The PDK used here is IHP SG13G2 with a modified .lib file: the timing, capacitance and power values were changed, while the .lef, .gds and wire RC files are unchanged. All results below are for the modified .lib, and differ from what the original PDK gives.

===== src/rtl/ballot_collect.sv =====
// Five-station ballot collector: one locked one-hot vote per station,
// session closes when all stations have cast or the timer runs out.
module ballot_collect #(
  parameter int unsigned TIMEOUT = 1000
) (
  input  logic        clk,
  input  logic        rst,
  input  logic        start,
  input  logic [14:0] btn,
  output logic [2:0]  in1,
  output logic [2:0]  in2,
  output logic [2:0]  in3,
  output logic [2:0]  in4,
  output logic [2:0]  in5,
  output logic [4:0]  cast_mask,
  output logic [4:0]  err_mask,
  output logic        busy,
  output logic        valid
);

  typedef enum logic [1:0] {
    IDLE    = 2'd0,
    COLLECT = 2'd1,
    DONE    = 2'd2
  } state_t;

  localparam logic [15:0] TLAST = 16'(TIMEOUT - 1);

  state_t      state_q;
  logic [2:0]  ballot_q [5];
  logic [15:0] timer_q;
  logic [4:0]  cast_q;
  logic [4:0]  err_q;
  logic        busy_q;
  logic        valid_q;

  logic [4:0]  acc;
  logic [4:0]  rej;
  logic [4:0]  cast_d;
  logic [2:0]  fld;

  // Classify each station field; locked stations never accept or reject.
  always_comb begin
    acc = '0;
    rej = '0;
    fld = '0;
    for (int k = 0; k < 5; k++) begin
      fld = btn[3*k +: 3];
      if (state_q == COLLECT && !cast_q[k]) begin
        acc[k] = fld inside {3'b001, 3'b010, 3'b100};
        rej[k] = fld inside {3'b011, 3'b101, 3'b110, 3'b111};
      end
    end
  end

  assign cast_d = cast_q | acc;

  always_ff @(posedge clk) begin
    if (rst) begin
      state_q <= IDLE;
      for (int k = 0; k < 5; k++) ballot_q[k] <= '0;
      timer_q <= '0;
      cast_q  <= '0;
      err_q   <= '0;
      busy_q  <= 1'b0;
      valid_q <= 1'b0;
    end else begin
      err_q <= '0;
      unique case (state_q)
        COLLECT: begin
          timer_q <= timer_q + 16'd1;
          err_q   <= rej;
          cast_q  <= cast_d;
          for (int k = 0; k < 5; k++)
            if (acc[k]) ballot_q[k] <= btn[3*k +: 3];
          if (cast_d == 5'h1f || timer_q == TLAST) begin
            state_q <= DONE;
            busy_q  <= 1'b0;
            valid_q <= 1'b1;
          end
        end
        IDLE, DONE: begin
          if (start) begin
            state_q <= COLLECT;
            for (int k = 0; k < 5; k++) ballot_q[k] <= '0;
            timer_q <= '0;
            cast_q  <= '0;
            busy_q  <= 1'b1;
            valid_q <= 1'b0;
          end
        end
        default: state_q <= IDLE;
      endcase
    end
  end

  assign in1       = ballot_q[0];
  assign in2       = ballot_q[1];
  assign in3       = ballot_q[2];
  assign in4       = ballot_q[3];
  assign in5       = ballot_q[4];
  assign cast_mask = cast_q;
  assign err_mask  = err_q;
  assign busy      = busy_q;
  assign valid     = valid_q;

endmodule


===== config.mk =====
export PLATFORM = ihp-sg13g2
export DESIGN_NAME = ballot_collect
export DESIGN_NICKNAME = d
export VERILOG_FILES = /design/src/rtl/ballot_collect.sv
export SDC_FILE = /design/constraint.sdc
export NUM_CORES = 1
export LEC_CHECK = 0
export BUFFER_PORTS_ARGS = -buffer_cell sg13g2_buf_2
export CAP_MARGIN = 20
export CELL_PAD_IN_SITES_DETAIL_PLACEMENT = 1
export CELL_PAD_IN_SITES_GLOBAL_PLACEMENT = 1
export CORE_MARGIN = 20
export CORE_UTILIZATION = 45
export CTS_CLUSTER_SIZE = 6
export DETAILED_ROUTE_END_ITERATION = 10
export LIB_FILES = /design/modified/sg13g2_stdcell_typ_1p20V_25C.lib
export PLACE_DENSITY = 0.84
export SLEW_MARGIN = 10
export SYNTH_ARGS = -nofsm -noshare
export SYNTH_HDL_FRONTEND = slang
export SYNTH_SLANG_ARGS = --single-unit

===== constraint.sdc =====
create_clock -name clk -period 1.05 [get_ports clk]
set_clock_uncertainty 0.15 [all_clocks]
set_input_delay 0.105 -clock clk [delete_from_list [all_inputs] [get_ports clk]]
set_output_delay 0.105 -clock clk [all_outputs]
set_load 0.01 [all_outputs]

===== ihp-sg13g2_excerpts/config.mk =====
# Excerpt of ihp-sg13g2/config.mk
# A value set with ?= is a default, which the design's own settings replace.
export DONT_USE_CELLS += \
sg13g2_lgcp_1 \
sg13g2_sighold \
sg13g2_slgcp_1 \
sg13g2_dfrbp_2
export MIN_ROUTING_LAYER    ?= Metal2
export MAX_ROUTING_LAYER    ?= Metal5

===== ihp-sg13g2_excerpts/tech.lef =====
# Excerpt of ihp-sg13g2/lef/sg13g2_tech.lef
LAYER Metal1
  TYPE ROUTING ;
  DIRECTION HORIZONTAL ;
  PITCH 0.42 ;
  WIDTH 0.16 ;
END Metal1
LAYER Metal2
  TYPE ROUTING ;
  DIRECTION VERTICAL ;
  PITCH 0.48 ;
  WIDTH 0.20 ;
END Metal2
LAYER Metal3
  TYPE ROUTING ;
  DIRECTION HORIZONTAL ;
  PITCH 0.42 ;
  WIDTH 0.20 ;
END Metal3
LAYER Metal4
  TYPE ROUTING ;
  DIRECTION VERTICAL ;
  PITCH 0.48 ;
  WIDTH 0.20 ;
END Metal4
LAYER Metal5
  TYPE ROUTING ;
  DIRECTION HORIZONTAL ;
  PITCH 0.42 ;
  WIDTH 0.20 ;
END Metal5
# Excerpt of ihp-sg13g2/lef/sg13g2_stdcell.lef
SITE CoreSite
  CLASS CORE ;
  SIZE 0.48 BY 3.78 ;
END CoreSite

===== ihp-sg13g2_excerpts/setRC.tcl =====
# Excerpt of ihp-sg13g2/setRC.tcl
# kohm/um and pF/um, for estimates until the routed wires are extracted.
set_layer_rc -layer Metal2 -resistance 2.53519E-03 -capacitance 1.69121E-04
set_layer_rc -layer Metal3 -resistance 1.54329E-03 -capacitance 1.82832E-04
set_layer_rc -layer Metal4 -resistance 6.31424E-04 -capacitance 1.66454E-04
set_layer_rc -layer Metal5 -resistance 6.84051E-04 -capacitance 8.57431E-05
set_wire_rc -signal -resistance 2.07259E-03 -capacitance 1.73072E-04
set_wire_rc -clock -resistance 2.48603E-03 -capacitance 1.44812E-04

===== ihp-sg13g2_excerpts/modified/cells.lib =====
/* Modified .lib (not the original IHP SG13G2 values) */
/* Excerpt of the modified library that the flow read. It holds, for a selection of cell families,
   the type with the most instances after synthesis of the first run. It also covers part of the
   worst setup path after layout of the first run. Some of that path's arcs have their delay table,
   with only the index points near the path's slews and loads. Of an arc's conditions, only those
   that set its delay on the path are kept. Further tables are examples, with their first few index
   points only. Other cells, attributes and tables are omitted. */
/* /design/modified/sg13g2_stdcell_typ_1p20V_25C.lib (modified) */
library (sg13g2_stdcell_typ_1p20V_25C) {
  delay_model : table_lookup;
  capacitive_load_unit (1,pf);
  leakage_power_unit : "1pW";
  time_unit : "1ns";
  voltage_unit : "1V";
  input_threshold_pct_fall : 50;
  input_threshold_pct_rise : 50;
  nom_voltage : 1.2;
  output_threshold_pct_fall : 50;
  output_threshold_pct_rise : 50;
  slew_lower_threshold_pct_fall : 20;
  slew_lower_threshold_pct_rise : 20;
  slew_upper_threshold_pct_fall : 80;
  slew_upper_threshold_pct_rise : 80;
  power_lut_template (POWER_7x7ds1) {
    variable_1 : input_transition_time;
    variable_2 : total_output_net_capacitance;
  }
  lu_table_template (TIMING_DELAY_7x7ds1) {
    variable_1 : input_net_transition;
    variable_2 : total_output_net_capacitance;
  }
  power_lut_template (passive_POWER_7x1ds1) {
    variable_1 : input_transition_time;
  }
  cell (sg13g2_a21oi_1) {
    area : 9.072;
    cell_leakage_power : 105.319;
    pin (Y) {
      direction : "output";
      function : "!((A1*A2)+B1)";
      timing () {
        related_pin : "B1";
        timing_sense : negative_unate;
        timing_type : combinational;
        when : "(A1 * !A2)";
        cell_rise (TIMING_DELAY_7x7ds1) {
          index_1 ("0.0186, 0.0966, 0.174");
          index_2 ("0.001, 0.0234");
          values ( \
            "0.0438093, 0.176103", \
            "0.0707595, 0.210988", \
            "0.0871822, 0.244256" \
          );
        }
      }
    }
    pin (A1) {
      direction : "input";
      capacitance : 0.00265225;
    }
    pin (A2) {
      direction : "input";
      capacitance : 0.00268355;
    }
    pin (B1) {
      direction : "input";
      capacitance : 0.0025329;
    }
  }
  cell (sg13g2_and2_1) {
    area : 9.072;
    cell_leakage_power : 116.969;
    pin (X) {
      direction : "output";
      function : "(A*B)";
      timing () {
        related_pin : "A";
        timing_sense : positive_unate;
        timing_type : combinational;
        cell_rise (TIMING_DELAY_7x7ds1) {
          index_1 ("0.0186, 0.0966");
          index_2 ("0.001, 0.0234, 0.039");
          values ( \
            "0.0503861, 0.102662, 0.135877", \
            "0.0748503, 0.127866, 0.161023" \
          );
        }
      }
    }
    pin (A) {
      direction : "input";
      capacitance : 0.00241543;
    }
    pin (B) {
      direction : "input";
      capacitance : 0.00240931;
    }
  }
  cell (sg13g2_buf_2) {
    area : 9.072;
    cell_leakage_power : 156.129;
    pin (X) {
      direction : "output";
      function : "A";
      timing () {
        related_pin : "A";
        timing_sense : positive_unate;
        timing_type : combinational;
        cell_fall (TIMING_DELAY_7x7ds1) {
          index_1 ("0.0186, 0.0966, 0.174");
          index_2 ("0.001, 0.0468, 0.078");
          values ( \
            "0.0598267, 0.120117, 0.154552", \
            "0.0953821, 0.156946, 0.191465", \
            "0.118758, 0.182189, 0.216857" \
          );
        }
      }
    }
    pin (A) {
      direction : "input";
      capacitance : 0.00348362;
    }
  }
  cell (sg13g2_dfrbpq_1) {
    area : 48.9888;
    cell_leakage_power : 444.149;
    pin (Q) {
      direction : "output";
      function : "IQ";
      timing () {
        related_pin : "CLK";
        timing_sense : non_unate;
        timing_type : rising_edge;
        cell_rise (TIMING_DELAY_7x7ds1) {
          index_1 ("0.0186, 0.0966");
          index_2 ("0.001, 0.0234, 0.039");
          values ( \
            "0.090661, 0.128502, 0.153626", \
            "0.112452, 0.150627, 0.175818" \
          );
        }
      }
    }
    pin (CLK) {
      direction : "input";
      capacitance : 0.00290816;
      internal_power () {
        rise_power (passive_POWER_7x1ds1) {
          index_1 ("0.0186, 0.0966");
          values ( \
            "0.0143608, 0.0138587" \
          );
        }
      }
    }
    pin (D) {
      direction : "input";
      capacitance : 0.0014906;
    }
    pin (RESET_B) {
      direction : "input";
      capacitance : 0.00534099;
    }
    ff (IQ,IQN) {
      clear : "RESET_B'";
      clocked_on : "CLK";
      next_state : "D";
    }
  }
  cell (sg13g2_dlygate4sd3_1) {
    area : 16.3296;
    pin (X) {
      direction : "output";
      function : "A";
      timing () {
        related_pin : "A";
        timing_sense : positive_unate;
        timing_type : combinational;
        cell_fall (TIMING_DELAY_7x7ds1) {
          index_1 ("0.0186, 0.0966");
          index_2 ("0.001, 0.0234, 0.039");
          values ( \
            "0.351751, 0.428311, 0.466995", \
            "0.394033, 0.47057, 0.508747" \
          );
        }
      }
    }
    pin (A) {
      direction : "input";
      capacitance : 0.00199733;
    }
  }
  cell (sg13g2_inv_1) {
    area : 5.4432;
    cell_leakage_power : 64.2633;
    pin (Y) {
      direction : "output";
      function : "!(A)";
      timing () {
        related_pin : "A";
        timing_sense : negative_unate;
        timing_type : combinational;
        cell_rise (TIMING_DELAY_7x7ds1) {
          index_1 ("0.0186, 0.0966, 0.174");
          index_2 ("0.001, 0.0234, 0.039");
          values ( \
            "0.0135727, 0.056032, 0.0845704", \
            "0.02629, 0.0840701, 0.113746", \
            "0.0326431, 0.10628, 0.139416" \
          );
        }
      }
    }
    pin (A) {
      direction : "input";
      capacitance : 0.00266673;
    }
  }
  cell (sg13g2_mux2_1) {
    area : 18.144;
    cell_leakage_power : 184.754;
    pin (X) {
      direction : "output";
      function : "(!S*A0)+(S*A1)";
      timing () {
        related_pin : "A0";
        timing_sense : positive_unate;
        timing_type : combinational;
        cell_rise (TIMING_DELAY_7x7ds1) {
          index_1 ("0.0186, 0.0966, 0.174");
          index_2 ("0.001, 0.0234");
          values ( \
            "0.0427694, 0.0810001", \
            "0.0619949, 0.100406", \
            "0.0750777, 0.113972" \
          );
        }
      }
    }
    pin (A0) {
      direction : "input";
      capacitance : 0.00378155;
    }
    pin (A1) {
      direction : "input";
      capacitance : 0.00392307;
    }
    pin (S) {
      direction : "input";
      capacitance : 0.00686842;
    }
  }
  cell (sg13g2_nand2_1) {
    area : 7.2576;
    cell_leakage_power : 56.8719;
    pin (Y) {
      direction : "output";
      function : "!(A*B)";
      timing () {
        related_pin : "A";
        timing_sense : negative_unate;
        timing_type : combinational;
        cell_rise (TIMING_DELAY_7x7ds1) {
          index_1 ("0.0186, 0.0966, 0.174");
          index_2 ("0.001, 0.0234");
          values ( \
            "0.0131764, 0.050379", \
            "0.0253492, 0.0751175", \
            "0.031424, 0.0947186" \
          );
        }
      }
      internal_power () {
        related_pin : "B";
        rise_power (POWER_7x7ds1) {
          index_1 ("0.0186, 0.0966, 0.174");
          index_2 ("0.001, 0.0234, 0.039");
          values ( \
            "0.0022826, 0.00245524, 0.00242636", \
            "0.00210409, 0.00229595, 0.00230203", \
            "0.00224022, 0.00222379, 0.00226721" \
          );
        }
      }
    }
    pin (A) {
      direction : "input";
      capacitance : 0.00331882;
    }
    pin (B) {
      direction : "input";
      capacitance : 0.00342484;
    }
  }
  cell (sg13g2_nor2_1) {
    area : 7.2576;
    cell_leakage_power : 72.1434;
    pin (Y) {
      direction : "output";
      function : "!(A+B)";
      internal_power () {
        related_pin : "B";
        rise_power (POWER_7x7ds1) {
          index_1 ("0.0186, 0.0966, 0.174");
          index_2 ("0.001, 0.0234, 0.039");
          values ( \
            "0.00345672, 0.00410326, 0.00410714", \
            "0.00332763, 0.00371129, 0.00376626", \
            "0.00356609, 0.00367706, 0.00370653" \
          );
        }
      }
    }
    pin (A) {
      direction : "input";
      capacitance : 0.00282783;
    }
    pin (B) {
      direction : "input";
      capacitance : 0.00271473;
    }
  }
  cell (sg13g2_nor2b_1) {
    area : 9.072;
    pin (Y) {
      direction : "output";
      function : "!(A+!B_N)";
      timing () {
        related_pin : "B_N";
        timing_sense : positive_unate;
        timing_type : combinational;
        cell_fall (TIMING_DELAY_7x7ds1) {
          index_1 ("0.0186, 0.0966");
          index_2 ("0.001, 0.0234");
          values ( \
            "0.0365358, 0.0700098", \
            "0.0572408, 0.0914469" \
          );
        }
      }
    }
    pin (A) {
      direction : "input";
      capacitance : 0.00271884;
    }
    pin (B_N) {
      direction : "input";
      capacitance : 0.00210731;
    }
  }
  cell (sg13g2_nor3_1) {
    area : 9.072;
    pin (Y) {
      direction : "output";
      function : "!(A+B+C)";
      timing () {
        related_pin : "C";
        timing_sense : negative_unate;
        timing_type : combinational;
        cell_fall (TIMING_DELAY_7x7ds1) {
          index_1 ("0.0186, 0.0966");
          index_2 ("0.001, 0.0234");
          values ( \
            "0.0147957, 0.0454503", \
            "0.0294025, 0.0740547" \
          );
        }
      }
    }
    pin (A) {
      direction : "input";
      capacitance : 0.00280021;
    }
    pin (B) {
      direction : "input";
      capacitance : 0.0028107;
    }
    pin (C) {
      direction : "input";
      capacitance : 0.00269585;
    }
  }
  cell (sg13g2_o21ai_1) {
    area : 9.072;
    cell_leakage_power : 146.902;
    pin (Y) {
      direction : "output";
      function : "!((A1+A2)*B1)";
      timing () {
        related_pin : "A1";
        timing_sense : negative_unate;
        timing_type : combinational;
        cell_rise (TIMING_DELAY_7x7ds1) {
          index_1 ("0.0186, 0.0966, 0.174");
          index_2 ("0.001, 0.0234");
          values ( \
            "0.0701836, 0.234808", \
            "0.100116, 0.268834", \
            "0.119578, 0.297953" \
          );
        }
      }
    }
    pin (A1) {
      direction : "input";
      capacitance : 0.0043493;
    }
    pin (A2) {
      direction : "input";
      capacitance : 0.00430937;
    }
    pin (B1) {
      direction : "input";
      capacitance : 0.00414042;
    }
  }
  cell (sg13g2_or3_1) {
    area : 12.7008;
    cell_leakage_power : 110.95;
    pin (X) {
      direction : "output";
      function : "(A+B+C)";
      timing () {
        related_pin : "A";
        timing_sense : positive_unate;
        timing_type : combinational;
        cell_rise (TIMING_DELAY_7x7ds1) {
          index_1 ("0.0186, 0.0966");
          index_2 ("0.001, 0.0234");
          values ( \
            "0.0387338, 0.0793182", \
            "0.0632652, 0.104086" \
          );
        }
      }
    }
    pin (A) {
      direction : "input";
      capacitance : 0.00246452;
    }
    pin (B) {
      direction : "input";
      capacitance : 0.00240125;
    }
    pin (C) {
      direction : "input";
      capacitance : 0.00228293;
    }
  }
  cell (sg13g2_tiehi) {
    area : 7.2576;
    cell_leakage_power : 41.2269;
    pin (L_HI) {
      direction : "output";
      function : "1";
    }
  }
  cell (sg13g2_xor2_1) {
    area : 14.5152;
    cell_leakage_power : 138.613;
    pin (X) {
      direction : "output";
      function : "(A^B)";
      timing () {
        related_pin : "A";
        timing_sense : non_unate;
        timing_type : combinational;
        cell_rise (TIMING_DELAY_7x7ds1) {
          index_1 ("0.0186, 0.0966, 0.174");
          index_2 ("0.001, 0.0234");
          values ( \
            "0.0499173, 0.162067", \
            "0.0742387, 0.190202", \
            "0.0891225, 0.213886" \
          );
        }
      }
    }
    pin (A) {
      direction : "input";
      capacitance : 0.00764121;
    }
    pin (B) {
      direction : "input";
      capacitance : 0.00683036;
    }
  }
}

The following results are with the modified .lib, not the original.
Use of the excerpt's cells after synthesis of the first run
Instances and area: dfrbpq_1 (number 45, area of all instances 2204.5 µm²); nand2_1 (number 32, area of all instances 232.2 µm²); nor2_1 (number 26, area of all instances 188.7 µm²); a21oi_1 (number 18, area of all instances 163.3 µm²); xor2_1 (number 12, area of all instances 174.2 µm²); and2_1 (number 10, area of all instances 90.7 µm²); mux2_1 (number 9, area of all instances 163.3 µm²); nor3_1 (number 8, area of all instances 72.6 µm²); o21ai_1 (number 8, area of all instances 72.6 µm²); nor2b_1 (number 6, area of all instances 54.4 µm²); inv_1 (number 6, area of all instances 32.7 µm²); buf_2 (number 4, area of all instances 36.3 µm²); or3_1 (number 3, area of all instances 38.1 µm²); tiehi (number 1, area of all instances 7.3 µm²); other types (14) (number 69, area of all instances 821.8 µm²); all cells (number 257, area of all instances 4352.6 µm²).

Slew, load and delay along the final worst setup path of the first run
Loads are pin plus wire capacitance. Wire resistance can move a delay away from a plain table lookup.

Path kind: input port to flip-flop. Input arrival: 0.1050 ns.

Arcs: buf_2 (arc A->X, transitions fall->fall, wire delay to the input 0.0001 ns, input slew 0.0002 ns, load capacitance 0.0169 pF, cell delay 0.0720 ns, output arrival 0.1771 ns); dlygate4sd3_1 (arc A->X, transitions fall->fall, wire delay to the input 0.0003 ns, input slew 0.0365 ns, load capacitance 0.0107 pF, cell delay 0.3947 ns, output arrival 0.5721 ns); nor2b_1 (arc B_N->Y, transitions fall->fall, wire delay to the input 0.0001 ns, input slew 0.0585 ns, load capacitance 0.0040 pF, cell delay 0.0517 ns, output arrival 0.6238 ns); dlygate4sd3_1 (arc A->X, transitions fall->fall, wire delay to the input 0.0000 ns, input slew 0.0185 ns, load capacitance 0.0038 pF, cell delay 0.3612 ns, output arrival 0.9851 ns); a21oi_1 (arc B1->Y, transitions fall->rise, wire delay to the input 0.0000 ns, input slew 0.0383 ns, load capacitance 0.0038 pF, cell delay 0.0675 ns, output arrival 1.0526 ns); nor3_1 (arc C->Y, transitions rise->fall, wire delay to the input 0.0000 ns, input slew 0.0596 ns, load capacitance 0.0029 pF, cell delay 0.0257 ns, output arrival 1.0784 ns).

Data arrival time: 1.0784 ns. Data required time: 1.0777 ns. Setup slack: -0.0007 ns.

The following results are with the modified .lib, not the original.
==> impl_metrics.tcl, run 1 <==
set metrics [dict create \
    crit_required_ps 1080 \
    grt_setup_unrepaired "yes" \
    max_slew_margin 0.9080 \
    final_common_cell "buf_2" \
    metal4_length_um 296 \
    avgRoutedWirePerCell_um 25.94 \
    whs_ps 16.72 \
    slew_violations 0 \
    dieArea_um2 19140 \
    grt_pass1_vias 2542 \
    grt_max_degree 9 \
    setup_viol_count_final 1 \
    hold_viol_final 0 \
    area_delta_synth_final_pct 36.85 \
    cap_violations 0 \
    yosysSeqAreaShare 0.5065 \
    status "finished, violations left" \
    drv_fanout 0 \
    dr.first_iter.drc_count 174 \
    cts_made_buffers 9 \
    core_area_um2 9253 \
    grt_pass1_wl_um 16410 \
    end_kind "register" \
    track_usage 0.07398 \
    cts_tree "done" \
    crit_arrival_ps 1080 \
    drt-total-wl_um 10890 \
    metal2_length_um 6210 \
    highest_layer "Metal4" \
    worst_pin_slew_ps 230.6 \
    drive_gt1_frac 0.1667 \
    min_period_ps 1051 \
    n_antenna_cell 0 \
    die_h_um 138.4 \
    ys_types 28 \
    cts_root_buf "buf_4" \
    ys_warn_count 1 \
    setup.worst_path.class "in2reg" \
    gp_congestion 0.5035 \
    violations "negative setup slack" \
    dpl.hpwl_um 7291 \
    place_ws_ps -121.7 \
    r2r_slack_ps 10 \
    cts_buffer_depth 2 \
    power.static_leakage_nw 146.0 \
    worst_ir_drop_vdd_mv 5.993 \
    rows 25 \
    grt-ovfl-total 0 \
    min_path_type "reg2reg" \
    antenna_found_initial 0 \
    start_util 0.4704 \
    path_clk_slew_ps 50 \
    metal3WireLength_um 4385 \
    viasPerCell 5.757 \
    cts_max_level 3 \
    final_antenna_net_count 0 \
    syn_area_per_cell_um2 16.94 \
    finalPower_mw 4.747 \
    nWellTaps 0 \
    drcViolationCount 0 \
    ys_ff_latch 45 \
    firstDrtPassIters 4 \
    clkLatencyLatePin_ps 240 \
    numPortBuffers 44 \
    clock.fmax_mhz 951.8 \
    die_x_um 138.4 \
    p_per_area_nw_per_um2 797.0 \
    layout_common_cells "buf_2 (49), tiehi (45), dfrbpq_1 (43)" \
    syn_area_um2 4353 \
    cts.sinks 45 \
    cp_max_fo 2 \
    critPathLaunchType "input pin" \
    vias 2418 \
    syn_inst 257 \
    nets 437 \
    worst_slack_ps -0.6632 \
    fin_crit_sh 1.001 \
    pin_count 45 \
]
-- sequential cells by signal (all words and copies together), names as in the netlist --
name	count
err_mask	5
cast_mask	5
timer_q	16
ballot_q	15
state_q	2
busy	1
valid	1
-- where the power goes --
group / switching [mW] / total (mW) / internal (mW)
sequential: 0.0373 / 3.18 / 3.15
clock: 0.417 / 0.931 / 0.514
combinational: 0.295 / 0.633 / 0.338
total: 0.749 / 4.75 / 4.00
-- final cells by class --
| class | instances | area [µm²] |
|---|---|---|
| Fill cell | 638 | 3297 |
| Sequential cell | 45 | 2208 |
| Multi-Input combinational cell | 197 | 2061 |
| Timing Repair Buffer | 115 | 1176 |
| Tie cell | 45 | 326.6 |
| Clock buffer | 12 | 152.4 |
| Inverter | 6 | 32.66 |
-- cell usage after synthesis --
library cell	n	area, µm²
nor2b_1	6	54.43
nor4_1	2	21.77
mux2_1	9	163.3
a21o_1	13	165.1
a21oi_2	1	14.52
nand2b_1	2	18.14
nand2_1	32	232.2
nor3_1	8	72.58
and4_1	3	43.55
nand4_1	8	87.09
nor2_1	26	188.7
xnor2_1	3	43.55
a22oi_1	3	32.55
and2_1	10	90.72
or4_1	1	14.52
a21oi_1	18	163.3
tiehi	1	7.258
and3_1	2	25.40
inv_1	6	32.66
o21ai_1	8	72.58
nand3_1	12	108.9
or3_1	3	38.10
xor2_1	12	174.2
buf_2	4	36.29
buf_1	4	29.03
a221oi_1	14	203.2
dfrbpq_1	45	2204
nand2b_2	1	14.52
-- routing by layer --
layer   global-route usage  up-vias
Metal5                   0        -
Metal4                   0        0
Metal1                   -     1232
Metal2              0.2000     1134
Metal3              0.1076       52
-- cell families after synthesis --
kind of cell,Yosys count,share of synthesized area
other,1,0.001667
buffers and inverters,14,0.02251
flip-flops,45,0.5065
XOR/XNOR,15,0.05002
AO/OA/AOI/OAI,57,0.1496
AND/OR/NAND/NOR,116,0.2322
multiplexers,9,0.03752
-- metrics by stage --
step / cell area, µm² / utilization / std cells / setup TNS, ps
floorplan: 4672 / - / 301 / 0
global placement: 5265 / 0.5690 / 372 / -519.6
detailed placement: 5265 / 0.5690 / 372 / -932.1
CTS: 5833 / 0.6304 / 410 / 0
global route: 5957 / 0.6437 / 420 / -53.60
finish: 5957 / 0.6437 / 420 / -0.6632
-- critical path, stage by stage --
cell,delay (ps)
buf_2,70
dlygate4sd3_1,390
nor2b_1,50
dlygate4sd3_1,360
a21oi_1,70
nor3_1,30
-- worst paths after layout --
path,startpoint,cells after the start,endpoint
setup / recovery,btn[0],6,err_mask[0]$_SDFF_PP0_
hold reg to reg,cast_mask[3]$_SDFFE_PP0P_,1,err_mask[3]$_SDFF_PP0_
setup reg to reg,state_q[1]$_SDFFE_PP0P_,6,ballot_q[0][6]$_SDFFCE_PP0P_
hold / removal,cast_mask[3]$_SDFFE_PP0P_,1,err_mask[3]$_SDFF_PP0_
-- timing repair --
| action | 4_1_cts | 5_1_grt |
|---|---|---|
| setup buffers | 1 | 8 |
| pin swaps | 1 | 10 |
| hold buffers | 25 | 3 |
| hold endpoints to repair | 19 | 1 |
| cloned | 0 | 0 |
| setup endpoints to repair | 2 | 14 |
| gates resized for setup | 0 | 11 |
Power figures use the tool's default switching activity.
==> run 2, diff against run 1 <==
--- a/config.mk
+++ b/config.mk
@@ -5,16 +5,18 @@
 export SDC_FILE = /design/constraint.sdc
 export NUM_CORES = 1
 export LEC_CHECK = 0
+export ABC_AREA = 1
 export BUFFER_PORTS_ARGS = -buffer_cell sg13g2_buf_2
 export CAP_MARGIN = 20
 export CELL_PAD_IN_SITES_DETAIL_PLACEMENT = 1
 export CELL_PAD_IN_SITES_GLOBAL_PLACEMENT = 1
 export CORE_MARGIN = 20
-export CORE_UTILIZATION = 45
+export CORE_UTILIZATION = 43
 export CTS_CLUSTER_SIZE = 6
 export DETAILED_ROUTE_END_ITERATION = 10
 export LIB_FILES = /design/modified/sg13g2_stdcell_typ_1p20V_25C.lib
-export PLACE_DENSITY = 0.84
+export PLACE_DENSITY = 0.83
+export SETUP_SLACK_MARGIN = 0.05
 export SLEW_MARGIN = 10
 export SYNTH_ARGS = -nofsm -noshare
 export SYNTH_HDL_FRONTEND = slang
The following results are with the modified .lib, not the original.
==> run 2 against run 1 <==
Against the previous run:
- the flow finishes with violations (negative hold slack)
- first-iteration DRC count fell by 50%
- clock power hardly changed
- sequential power hardly changed
- clock-buffer cell count unchanged
- worst setup slack improved by 34 ps
- flip-flop and latch count stayed put
- global-route usage is 0.93 points lower
- critical path depth grew 6
- critical endpoint is now ballot_q[0][13]$_SDFFCE_PP0P_
- largest power group unchanged
- highest routed layer unchanged
==> impl_metrics.tcl, run 2 <==
set metrics [dict create \
    ys_types 24 \
    crit_path_frequent_cell "nand2_1" \
    dr.first_iter.drc_count 87 \
    place_ws_ps 107.8 \
    cp_max_fo 8 \
    final_antenna_net_count 0 \
    grt_pass1_vias 2276 \
    numPortBuffers 44 \
    crit_chain "buf_2 -> inv_1 -> dlygate4sd3_1 -> nand2_1 -> nand2_1 -> nand2_1 -> nor2_1 -> nor4_2 -> nand2b_2 -> buf_8 -> nand3_1 -> nand2_1" \
    critPathLaunch "btn[12]" \
    drt-total-wl_um 9313 \
    placed_area_um2 5020 \
    p_switching_mw 0.7162 \
    synth_commonest_cells "nand2_1 (69), nor2_1 (53), dfrbpq_1 (45), inv_1 (31), nand3_1 (22)" \
    grt_pass1_wl_um 14180 \
    yosysTopAreaCell "dfrbpq_1" \
    cts_max_level 3 \
    dieArea_um2 19570 \
    final_common_cell "nand2_1" \
    grt_setup_unrepaired "no" \
    drcViolationCount 0 \
    largest_reg_flops 16 \
    violations "negative hold slack" \
    cts_tree "done" \
    worst_ir_drop_vdd_mv 5.969 \
    syn_area_per_cell_um2 14.45 \
    nWellTaps 0 \
    p_int_mw 3.991 \
    cts_buffer_depth 2 \
    track_usage 0.06467 \
    fillCellCount 655 \
    nets 443 \
    firstDrtPassIters 4 \
    area_delta_synth_final_pct 29.68 \
    crit_required_ps 1080 \
    status "finished, violations left" \
    drv_fanout 0 \
    ys_ff_latch 45 \
    cts_made_buffers 9 \
    grt_max_degree 9 \
    min_path_type "in2reg" \
    worst_pin_slew_ps 225.7 \
    whs_path_depth 5 \
    fin_setup_tns_ps 0 \
    pin_count 45 \
    crit_arrival_ps 1040 \
    avgRoutedWirePerCell_um 21.86 \
    path_clk_slew_ps 50 \
    rows 25 \
    hp-start "btn[0]" \
    reg2reg_to "cast_mask[3]$_SDFFE_PP0P_" \
    r2r_slack_ps 90 \
    layout_common_cells "nand2_1 (69), nor2_1 (53), tiehi (45)" \
    grt-ovfl-total 0 \
    slew_violations 0 \
    yosysMostFrequentCell "nand2_1" \
    hold_viol_final 10 \
    power_frac_seq 0.677 \
    yosysSeqAreaShare 0.5137 \
    cap_violations 0 \
    whs_ps -108.3 \
    cts_root_buf "buf_4" \
    reg2reg_from "state_q[0]$_SDFFE_PP0P_" \
    dpl.hpwl_um 6679 \
    ys.flop_type "dfrbpq_1" \
    end_kind "register" \
    fin_area_um2 5565 \
    largestRegisters "timer_q x16, ballot_q x15" \
    p_per_area_nw_per_um2 845.9 \
    worst_slack_ps 33.52 \
    cp_slowest_cell "dlygate4sd3_1" \
    min_period_ps 1016 \
    clkLatencyLatePin_ps 240 \
    slowest_delay_ps 380 \
    n_antenna_cell 0 \
    die_h_um 139.9 \
    synthTopCellsByArea "dfrbpq_1 (51%), nand2_1 (12%), nor2_1 (9.0%)" \
    regMostFlops "timer_q" \
    start_util 0.4570 \
    vias 2169 \
    die_x_um 139.9 \
    p_comb_frac 0.126 \
    gp_congestion 0.4958 \
    setup.worst_path.class "in2reg" \
    drive_gt1_frac 0.2019 \
    reg2reg_depth 6 \
    setup.worst_path.end "ballot_q[0][13]$_SDFFCE_PP0P_" \
    viasPerCell 5.092 \
    syn_inst 297 \
    swShare 0.1522 \
    core_area_um2 9390 \
    clockPowerShare 0.198 \
    setup_viol_count_final 0 \
    max_slew_margin 0.9100 \
    critPathLaunchType "input pin" \
    cts.sinks 45 \
    ys_warn_count 1 \
    clock.fmax_mhz 983.8 \
    yosysTopAreaCellShare 0.5137 \
    power.static_leakage_nw 167.5 \
    fin_crit_sh 0.9681 \
    antenna_found_initial 0 \
    syn_area_um2 4291 \
]
==> run 2: cell families after synthesis <==
| group | after synthesis | synth area share |
|---|---|---|
| flip-flops | 45 | 0.5137 |
| AND/OR/NAND/NOR | 208 | 0.4144 |
| AO/OA/AOI/OAI | 3 | 0.006342 |
| other | 1 | 0.001691 |
| buffers and inverters | 40 | 0.06385 |
==> run 2: routing by layer <==
metal	vias up	routed length, µm	global-route usage
Metal2	960	5336	0.1673
Metal3	32	3832	0.09967
Metal1	1177	-	-
Metal4	0	144	0
Metal5	-	0	0
==> run 2: repair_timing <==
action | in CTS | in global routing
setup endpoints to repair | 0 | 13
setup buffers | 0 | 3
resized for setup | 0 | 2
hold buffers | 17 | 5
endpoints found under the hold margin | 32 | 15
==> run 2: through the flow <==
stage                       util  power [mW]  instances  hold WS (ps)
after floorplan                -       3.520        341        -11.13
after global placement    0.5347       3.677        390         3.718
after detailed placement  0.5347       3.690        390         9.815
after CTS                 0.5805       4.671        419        -126.1
after global routing      0.5927       4.838        426        -116.6
final                     0.5927       4.707        426        -108.3
==> run 2: layout make-up <==
type	count	area (µm²)	area share
Timing Repair Buffer	77	861.8	0.1549
Multi-Input combinational cell	211	1805	0.3244
Inverter	36	212.3	0.03815
Tie cell	45	326.6	0.05869
Clock buffer	12	152.4	0.02739
Sequential cell	45	2206	0.3965
==> run 2: power by group through the flow <==
stage	logic, mW	clock network [mW]	registers (mW)
floorplan	0.289	0	3.23
global placement	0.455	0	3.22
detailed placement	0.465	0	3.22
CTS	0.530	0.958	3.18
global route	0.642	1.01	3.19
finish	0.592	0.930	3.18
==> run 2: worst min-delay path by stage <==
stage,to,slack [ps]
after floorplan,timer_q[0]$_SDFFE_PP0P_,-10
after global routing,ballot_q[0][0]$_SDFFCE_PP0P_,-120
after CTS,err_mask[4]$_SDFF_PP0_,-130
final,ballot_q[0][0]$_SDFFCE_PP0P_,-110
after global placement,err_mask[3]$_SDFF_PP0_,4
after detailed placement,ballot_q[0][0]$_SDFFCE_PP0P_,10
==> run 2: critical path, delay by kind of cell <==
family                 cells  cell delay, ps
buffers and inverters      4             570
and+or+nand+nor            8             380
==> run 3, diff against run 2 <==
--- a/config.mk
+++ b/config.mk
@@ -11,11 +11,12 @@
 export CELL_PAD_IN_SITES_DETAIL_PLACEMENT = 1
 export CELL_PAD_IN_SITES_GLOBAL_PLACEMENT = 1
 export CORE_MARGIN = 20
-export CORE_UTILIZATION = 43
+export CORE_UTILIZATION = 39
+export CTS_BUF_LIST = sg13g2_buf_8 sg13g2_buf_16
 export CTS_CLUSTER_SIZE = 6
 export DETAILED_ROUTE_END_ITERATION = 10
 export LIB_FILES = /design/modified/sg13g2_stdcell_typ_1p20V_25C.lib
-export PLACE_DENSITY = 0.83
+export PLACE_DENSITY = 0.79
 export SETUP_SLACK_MARGIN = 0.05
 export SLEW_MARGIN = 10
 export SYNTH_ARGS = -nofsm -noshare
==> constraint.sdc (replaced) <==
create_clock -name clk -period 0.9 [get_ports clk]
set_clock_uncertainty 0.15 [all_clocks]
set_input_delay 0.09 -clock clk [delete_from_list [all_inputs] [get_ports clk]]
set_output_delay 0.09 -clock clk [all_outputs]
set_load 0.01 [all_outputs]
The following results are with the modified .lib, not the original.
==> run 3 against run 2 <==
Against the previous run:
- combinational power grew 16%
- largest cell class unchanged
- critical endpoint is now timer_q[13]$_SDFFE_PP0P_
- the run still ends with negative hold slack unresolved
- sequential share of layout area is 0.44 points lower
- non-clock buffer count grew 1
- critical path type is now reg2reg
==> impl_metrics.tcl, run 3 (synthesized netlist as in run 2, its figures left out) <==
set metrics [dict create \
    drive_gt1_frac 0.2482 \
    drcViolationCount 0 \
    cts_buffer_depth 2 \
    drv_fanout 0 \
    largest_reg_flops 16 \
    fin_crit_sh 0.9504 \
    fillCellCount 768 \
    hold_viol_final 12 \
    dieArea_um2 20990 \
    reg2reg_to "timer_q[13]$_SDFFE_PP0P_" \
    antenna_found_initial 0 \
    reg2reg_from "state_q[1]$_SDFFE_PP0P_" \
    area_delta_synth_final_pct 31.46 \
    clkLatencyLatePin_ps 180 \
    cts_tree "done" \
    grt_setup_unrepaired "yes" \
    cts_root_buf "buf_8" \
    dpl.hpwl_um 6883 \
    pin_count 45 \
    fin_setup_tns_ps 0 \
    viasPerCell 5.016 \
    status "finished, violations left" \
    layout_common_cells "nand2_1 (65), buf_2 (48), nor2_1 (47)" \
    worst_ir_drop_vdd_mv 10.46 \
    firstDrtPassIters 4 \
    final_common_cell "nand2_1" \
    nWellTaps 0 \
    crit_required_ps 860 \
    regMostFlops "timer_q" \
    multi_input_area_um2 1867 \
    setup.worst_path.end "timer_q[13]$_SDFFE_PP0P_" \
    reg2reg_depth 10 \
    r2r_slack_ps 40 \
    grt_max_degree 9 \
    fin_area_um2 5641 \
    cap_violations 0 \
    hold_buffers 12 \
    min_period_ps 855.4 \
    avgRoutedWirePerCell_um 21.52 \
    final_antenna_net_count 0 \
    track_usage 0.06120 \
    cp_max_fo 4 \
    n_antenna_cell 0 \
    grt_pass1_wl_um 14560 \
    nets 444 \
    min_path_type "in2reg" \
    start_util 0.4018 \
    whs_ps -93.27 \
    grt_pass1_vias 2277 \
    drt-total-wl_um 9187 \
    clock.fmax_mhz 1169 \
    setup.worst_path.class "reg2reg" \
    cts.sinks 45 \
    slew_violations 0 \
    critPathLaunch "state_q[1]$_SDFFE_PP0P_" \
    setup_viol_count_final 0 \
    max_slew_margin 0.9344 \
    violations "negative hold slack" \
    dr.first_iter.drc_count 114 \
    worst_pin_slew_ps 164.6 \
    die_x_um 144.9 \
    gp_congestion 0.5094 \
    critPathLaunchType "register" \
    placed_area_um2 5049 \
    die_h_um 144.9 \
    end_kind "register" \
    grt-ovfl-total 0 \
    final_util 0.5282 \
    power.static_leakage_nw 221.5 \
    crit_arrival_ps 820 \
    rows 27 \
    seqCellArea_um2 2212 \
    p_per_area_nw_per_um2 1081 \
    vias 2142 \
    core_area_um2 10680 \
    cts_made_buffers 9 \
    path_clk_slew_ps 30 \
    finalPower_mw 6.100 \
    numPortBuffers 44 \
    cts_max_level 3 \
    largestRegisters "timer_q x16, ballot_q x15" \
]
-- run 3: routing by layer --
metal   global-route usage  vias to the layer above  share of wire  wire length (µm)
Metal1                   -                     1178              -                 -
Metal2              0.1697                      943           0.60              5495
Metal3             0.08567                       21           0.39              3628
Metal4                   0                        0         0.0069                63
Metal5                   0                        -              0                 0
-- run 3: final cells by class --
| type | count | share of cell area |
|---|---|---|
| clock buffer | 9 | 0.03763 |
| clock inverter | 3 | 0.002895 |
| inverter | 36 | 0.03763 |
| multi-input combinational | 211 | 0.3310 |
| sequential | 45 | 0.3921 |
| tie | 45 | 0.05790 |
| timing repair buffer | 78 | 0.1409 |
-- run 3: how the worst min path moves through the flow --
stage	start	to	slack, ps	cells past startpoint
2_1_floorplan	rst	timer_q[0]$_SDFFE_PP0P_	-30	1
3_3_place_gp	cast_mask[3]$_SDFFE_PP0P_	err_mask[3]$_SDFF_PP0_	8	1
3_5_place_dp	cast_mask[3]$_SDFFE_PP0P_	err_mask[3]$_SDFF_PP0_	10	1
4_1_cts	rst	err_mask[0]$_SDFF_PP0_	-100	2
5_1_grt	rst	err_mask[0]$_SDFF_PP0_	-100	2
6_report	rst	err_mask[0]$_SDFF_PP0_	-90	2
-- run 3: power breakdown --
group          total [mW]  switching [mW]  internal, mW
combinational       0.686           0.314         0.372
sequential           3.74          0.0425          3.69
clock                1.68           0.573          1.10
-- run 3: through the flow --
stage          instances  setup WS [ps]
2_1_floorplan        341          151.8
3_3_place_gp         392          32.06
5_1_grt              427         -20.44
3_5_place_dp         392         -2.018
4_1_cts              419          50.83
6_report             427          44.65
-- run 3: what timing repair did --
item | in CTS | in global routing
setup buffers | 3 | 8
gates resized for setup | 4 | 14
pin swaps | 2 | 10
endpoints found under the hold margin | 24 | 12
endpoints found under the setup margin | 11 | 27
-- run 3: critical path, cell delays in order (launching register included) --
cell      delay, ps
dfrbpq_2        120
nand2_1          30
inv_1            40
nor2_2           70
nand2_2          40
nor2b_2          40
nand2_2          30
nor3_2          100
buf_1            90
nor2_1           20
nor3_1           50
